==> src/rtl/alu.sv <==
// 16-bit execute-stage ALU: combinational result and flags, plus a registered
// completion strobe that follows alu_enable one clock later.
module alu (
  input  logic        clk,
  input  logic        rst_b,
  input  logic        alu_enable,
  input  logic [5:0]  opcode,
  input  logic [15:0] term1,
  input  logic [15:0] term2,
  output logic [15:0] result,
  output logic        fl_zero,
  output logic        fl_negative,
  output logic        fl_carry,
  output logic        fl_overflow,
  output logic        done
);

  typedef enum logic [5:0] {
    OP_ADD = 6'h00,
    OP_SUB = 6'h01,
    OP_MUL = 6'h02,
    OP_DIV = 6'h03,
    OP_MOD = 6'h04,
    OP_AND = 6'h05,
    OP_OR  = 6'h06,
    OP_XOR = 6'h07,
    OP_NOT = 6'h08,
    OP_CMP = 6'h09,
    OP_MOV = 6'h0A,
    OP_RSR = 6'h0B
  } opcode_e;

  logic signed [15:0] a;
  logic signed [15:0] b;
  logic signed [31:0] prod;
  logic        [16:0] sum;
  logic        [15:0] diff;
  logic               borrow;
  logic               add_ovf;
  logic               sub_ovf;
  logic               mul_wide;
  logic               div_zero;
  logic               div_ovf;
  logic signed [15:0] divisor;
  logic signed [15:0] quot;
  logic signed [15:0] rem;
  logic        [3:0]  rot_amt;
  logic        [15:0] rot;

  logic [15:0] res;
  logic        carry;
  logic        ovf;
  logic        defined;
  logic        is_cmp;

  assign a        = $signed(term1);
  assign b        = $signed(term2);
  assign sum      = {1'b0, term1} + {1'b0, term2};
  assign diff     = term1 - term2;
  assign borrow   = term1 < term2;
  assign add_ovf  = (term1[15] == term2[15]) && (sum[15] != term1[15]);
  assign sub_ovf  = (term1[15] != term2[15]) && (diff[15] != term1[15]);
  assign prod     = 32'(a) * 32'(b);
  assign mul_wide = prod[31:16] != {16{prod[15]}};

  // Divisor is forced to 1 on the guarded cases so the divider never sees /0.
  assign div_zero = term2 == '0;
  assign div_ovf  = (term1 == 16'h8000) && (term2 == 16'hFFFF);
  assign divisor  = (div_zero || div_ovf) ? 16'sd1 : b;
  assign quot     = a / divisor;
  assign rem      = a % divisor;

  assign rot_amt  = term1[3:0];
  assign rot      = (term2 >> rot_amt) | (term2 << (5'd16 - {1'b0, rot_amt}));

  always_comb begin
    res     = '0;
    carry   = 1'b0;
    ovf     = 1'b0;
    defined = 1'b1;
    is_cmp  = 1'b0;
    case (opcode)
      OP_ADD: begin
        res   = sum[15:0];
        carry = sum[16];
        ovf   = add_ovf;
      end
      OP_SUB: begin
        res   = diff;
        carry = borrow;
        ovf   = sub_ovf;
      end
      OP_MUL: begin
        res   = prod[15:0];
        carry = mul_wide;
        ovf   = mul_wide;
      end
      OP_DIV: begin
        if (div_zero) begin
          ovf = 1'b1;
        end else if (div_ovf) begin
          res = 16'h8000;
          ovf = 1'b1;
        end else begin
          res = quot;
        end
      end
      OP_MOD: begin
        if (div_zero || div_ovf) begin
          ovf = 1'b1;
        end else begin
          res = rem;
        end
      end
      OP_AND: res = term1 & term2;
      OP_OR:  res = term1 | term2;
      OP_XOR: res = term1 ^ term2;
      OP_NOT: res = ~term1;
      OP_CMP: begin
        is_cmp = 1'b1;
        carry  = borrow;
        ovf    = sub_ovf;
      end
      OP_MOV: res = term2;
      OP_RSR: begin
        res   = rot;
        carry = (rot_amt != '0) && rot[15];
      end
      default: defined = 1'b0;
    endcase
  end

  // CMP reports sign and equality of the difference while result stays zero.
  assign result      = alu_enable ? res : '0;
  assign fl_zero     = alu_enable && defined && (is_cmp ? (term1 == term2) : (res == '0));
  assign fl_negative = alu_enable && (is_cmp ? diff[15] : res[15]);
  assign fl_carry    = alu_enable && carry;
  assign fl_overflow = alu_enable && ovf;

  always_ff @(posedge clk or negedge rst_b) begin
    if (!rst_b) begin
      done <= 1'b0;
    end else begin
      done <= alu_enable;
    end
  end

endmodule

==> config.mk <==
export PLATFORM = ihp-sg13g2
export DESIGN_NAME = alu
export DESIGN_NICKNAME = d
export VERILOG_FILES = /design/src/rtl/alu.sv
export SDC_FILE = /design/constraint.sdc
export NUM_CORES = 2
export LEC_CHECK = 0
export BUFFER_PORTS_ARGS = -buffer_cell sg13g2_buf_2
export CORE_MARGIN = 35
export CORE_UTILIZATION = 60
export CTS_CLUSTER_DIAMETER = 80
export CTS_CLUSTER_SIZE = 6
export DETAILED_ROUTE_END_ITERATION = 8
export HOLD_SLACK_MARGIN = 0.1
export PLACE_DENSITY = 0.75
export SETUP_SLACK_MARGIN = 0.1
export SLEW_MARGIN = 20
export SYNTH_ARGS = -nofsm -noshare
export SYNTH_HDL_FRONTEND = slang
export SYNTH_SLANG_ARGS = --single-unit
==> constraint.sdc <==
create_clock -name clk -period 20 [get_ports clk]
set_input_delay 2 -clock clk [delete_from_list [all_inputs] [get_ports clk]]
set_output_delay 2 -clock clk [all_outputs]
set_load 0.02 [all_outputs]
==> out/metrics.csv <==
metric;value;unit
Avg Synthesized Cell Area;10.15;µm²
largest net degree at the start of global routing;9;
largest registers;done (1);
power in sequential cells;0.00000277;W
Tcrit/Tclk final;100.3;%
WP data required;18.00;ns
initial core utilization;60.70;%
All-Layer GR Usage;12.90;%
per-cell routed wire length;27.78;µm
Pins Over Slew Limit;0;
#FFs+latches synth;1;
Mapped Area;50640;µm²
Via density;7.068;
fillers;4929;
WHS;2.163;ns
largest cells by area after synthesis;xnor2_1 (19%), nand2_1 (9.9%), o21ai_1 (9.9%);
Worst Setup End Kind;output pin;
Synth Flop Type;dfrbpq_1;
Final min period;20.05;ns
CP bufs+invs;29;
Largest Register;done;
maximum VDD drop;2.986;mV
net switching power;0.001338;W
Pwr top;combinational logic;
Pint;0.0009077;W
YS warnings;1;
Rows;76;
initial DRC count;3809;
Switching Fraction;59.53;%
RSZ-0062 raised after global routing;true;
P per Cell Area;43.89;nW/µm²
tap cells;0;
Util after Layout;61.40;%
Die X-Extent;360.5;µm
cell taking the most area after synthesis;xnor2_1;
Comb. pwr;0.00224;W
drt first pass iters;5;
first-pass GRT wire length;208100;µm
GR Overflow Total;0;
failing checks;negative setup slack;
total number of vias;36420;
dpl cells;4911;
Post-Syn Instances;4987;
slowest stage cell, crit path;a221oi_1;
pre-CTS WS;-0.9486;ns
PortBufs;61;
detailed placement HPWL;117000;µm
Worst path max stage delay;0.24;ns
CP max FO;8;
pins over their fanout limit;0;
worst slew pin tran;0.8641;ns
max FFs per register;1;
combinational share of power;99.8;%
final-report hold violation count;0;
clock input transition at the sequential cells of the worst setup and hold paths;0;ns
Arr. time, crit path;18.05;ns
relative slew slack;65.54;%
Final WS setup;-0.05156;ns
P&R area growth vs syn;1.150;%
register share of total power;0.1;%
LEAKAGE;2209;nW
crit path kind;input port to output pin;
max cap viols;0;
Crit path max-delay family;compound AO/OA/AOI/OAI gates;
critical path launch point;term2[8];
final cell count without fillers;5153;
final setup violating endpoints;1;
Yosys top cell area share;18.80;%
Hold Path Class;input port to asynchronous set/reset pin;
critical path startpoint category;input port;
Multi-input gate area;44460;µm²
Die Y;360.5;µm
Synth Net Count;5028;
Final ANT Viol Nets;0;
fmax;49.87;MHz
Placer Congestion;0.6266;
DIE AREA;130000;µm²
fin nets;5196;
DRC;0;
status;finished, violations left;
WL final;143200;µm
sequential share of the synthesized area;0.09674;%
I/O pins;62;
share of layout cells above drive strength 1;5.589;%
Tot Pwr;0.002248;W
vias in the first global route;31480;
initial antenna violation count;0;
# diodes;0;
Most common cell on crit path;o21ai_1;
register area;48.99;µm²
Core Area;83430;µm²
Synth cell types;41;
==> what timing repair did <==
| item | 4_1_cts | 5_1_grt |
|---|---|---|
| resized for setup | 18 | 117 |
| cloned | 0 | 0 |
| pin swaps | 33 | 170 |
| endpoints found under the hold margin | 0 | 0 |
| setup buffers | 37 | 205 |
| endpoints found under the setup margin | 17 | 18 |
| hold buffers | 0 | 0 |
==> worst max-delay path by stage <==
stage              end  slack [ns]  cells after the start
2_1_floorplan  fl_zero        1.21                    134
5_1_grt        fl_zero       -0.99                    128
3_3_place_gp   fl_zero        -0.1                    103
4_1_cts        fl_zero        0.11                    107
3_5_place_dp   fl_zero       -0.95                    104
6_report       fl_zero       -0.05                    114
==> kinds of logic after synthesis <==
logic type,after synthesis,share of synthesized area [%]
AOI/OAI and AO/OA,1276,25.57
and+or+nand+nor,2098,35.39
xor gates and xnor gates,814,23.33
DFF,1,0.09674
muxes,72,2.859
buffers and inverters,726,12.74
==> layout by cell type (no fill, tap or decap), types with 26 or more instances in the layout <==
master and n:
a221oi_1 123, o21ai_1 553, a21oi_1 356, or2_1 122
and3_1 33, xnor2_1 656, nand4_1 51, a21oi_2 40
nor4_1 32, buf_2 117, inv_1 130, or4_1 28
nand2b_1 105, a21o_1 107, buf_1 624, a22oi_1 90
or3_1 26, and2_1 153, mux2_1 58, nand3_1 140
nor2b_1 60, nand2_1 685, xor2_1 158, nor3_1 98
nor2_1 438
==> power groups by stage <==
stage	logic (W)	registers [W]	clock network (W)
5_1_grt	0.00244	0.00000278	0
3_3_place_gp	0.00205	0.00000277	0
3_5_place_dp	0.00211	0.00000277	0
2_1_floorplan	0.00177	0.00000283	0
4_1_cts	0.00214	0.00000277	0
==> cell usage after synthesis (27+ instances only) <==
| cell | n |
|---|---|
| nor2b_1 | 61 |
| o21ai_1 | 553 |
| and2_1 | 157 |
| or2_1 | 122 |
| nand2b_1 | 105 |
| buf_2 | 112 |
| nand2_1 | 692 |
| a21o_1 | 111 |
| buf_1 | 356 |
| a22oi_1 | 90 |
| nor2_1 | 448 |
| xnor2_1 | 656 |
| a21oi_1 | 373 |
| or4_1 | 28 |
| buf_8 | 27 |
| mux2_1 | 64 |
| nor3_1 | 108 |
| nand4_1 | 51 |
| nor4_1 | 37 |
| and3_1 | 36 |
| nand3_1 | 140 |
| xor2_1 | 158 |
| a221oi_1 | 123 |
| buf_4 | 96 |
| or3_1 | 27 |
| inv_1 | 132 |
==> final cells by class <==
type | instances | share of cell area [%]
Inverter | 132 | 1.410
Sequential cell | 1 | 0.09564
Multi-Input combinational cell | 4260 | 86.79
Timing Repair Buffer | 760 | 11.71
==> layer usage <==
layer   routed length [µm]  up-vias  GRT usage (%)
Metal1                   -    16990              -
Metal2               57740    16300          29.27
Metal3               62920     2889          21.56
Metal4               20280      245          1.358
Metal5                2236        -         0.2354
==> through the flow <==
step	setup TNS, ns	instance area (µm²)
floorplan	0	50640
global placement	-0.09569	48800
detailed placement	-8.354	48800
CTS	0	49160
global route	-10.66	51220
finish	-0.05156	51220
Note: power is estimated with default switching activity, not from simulation.
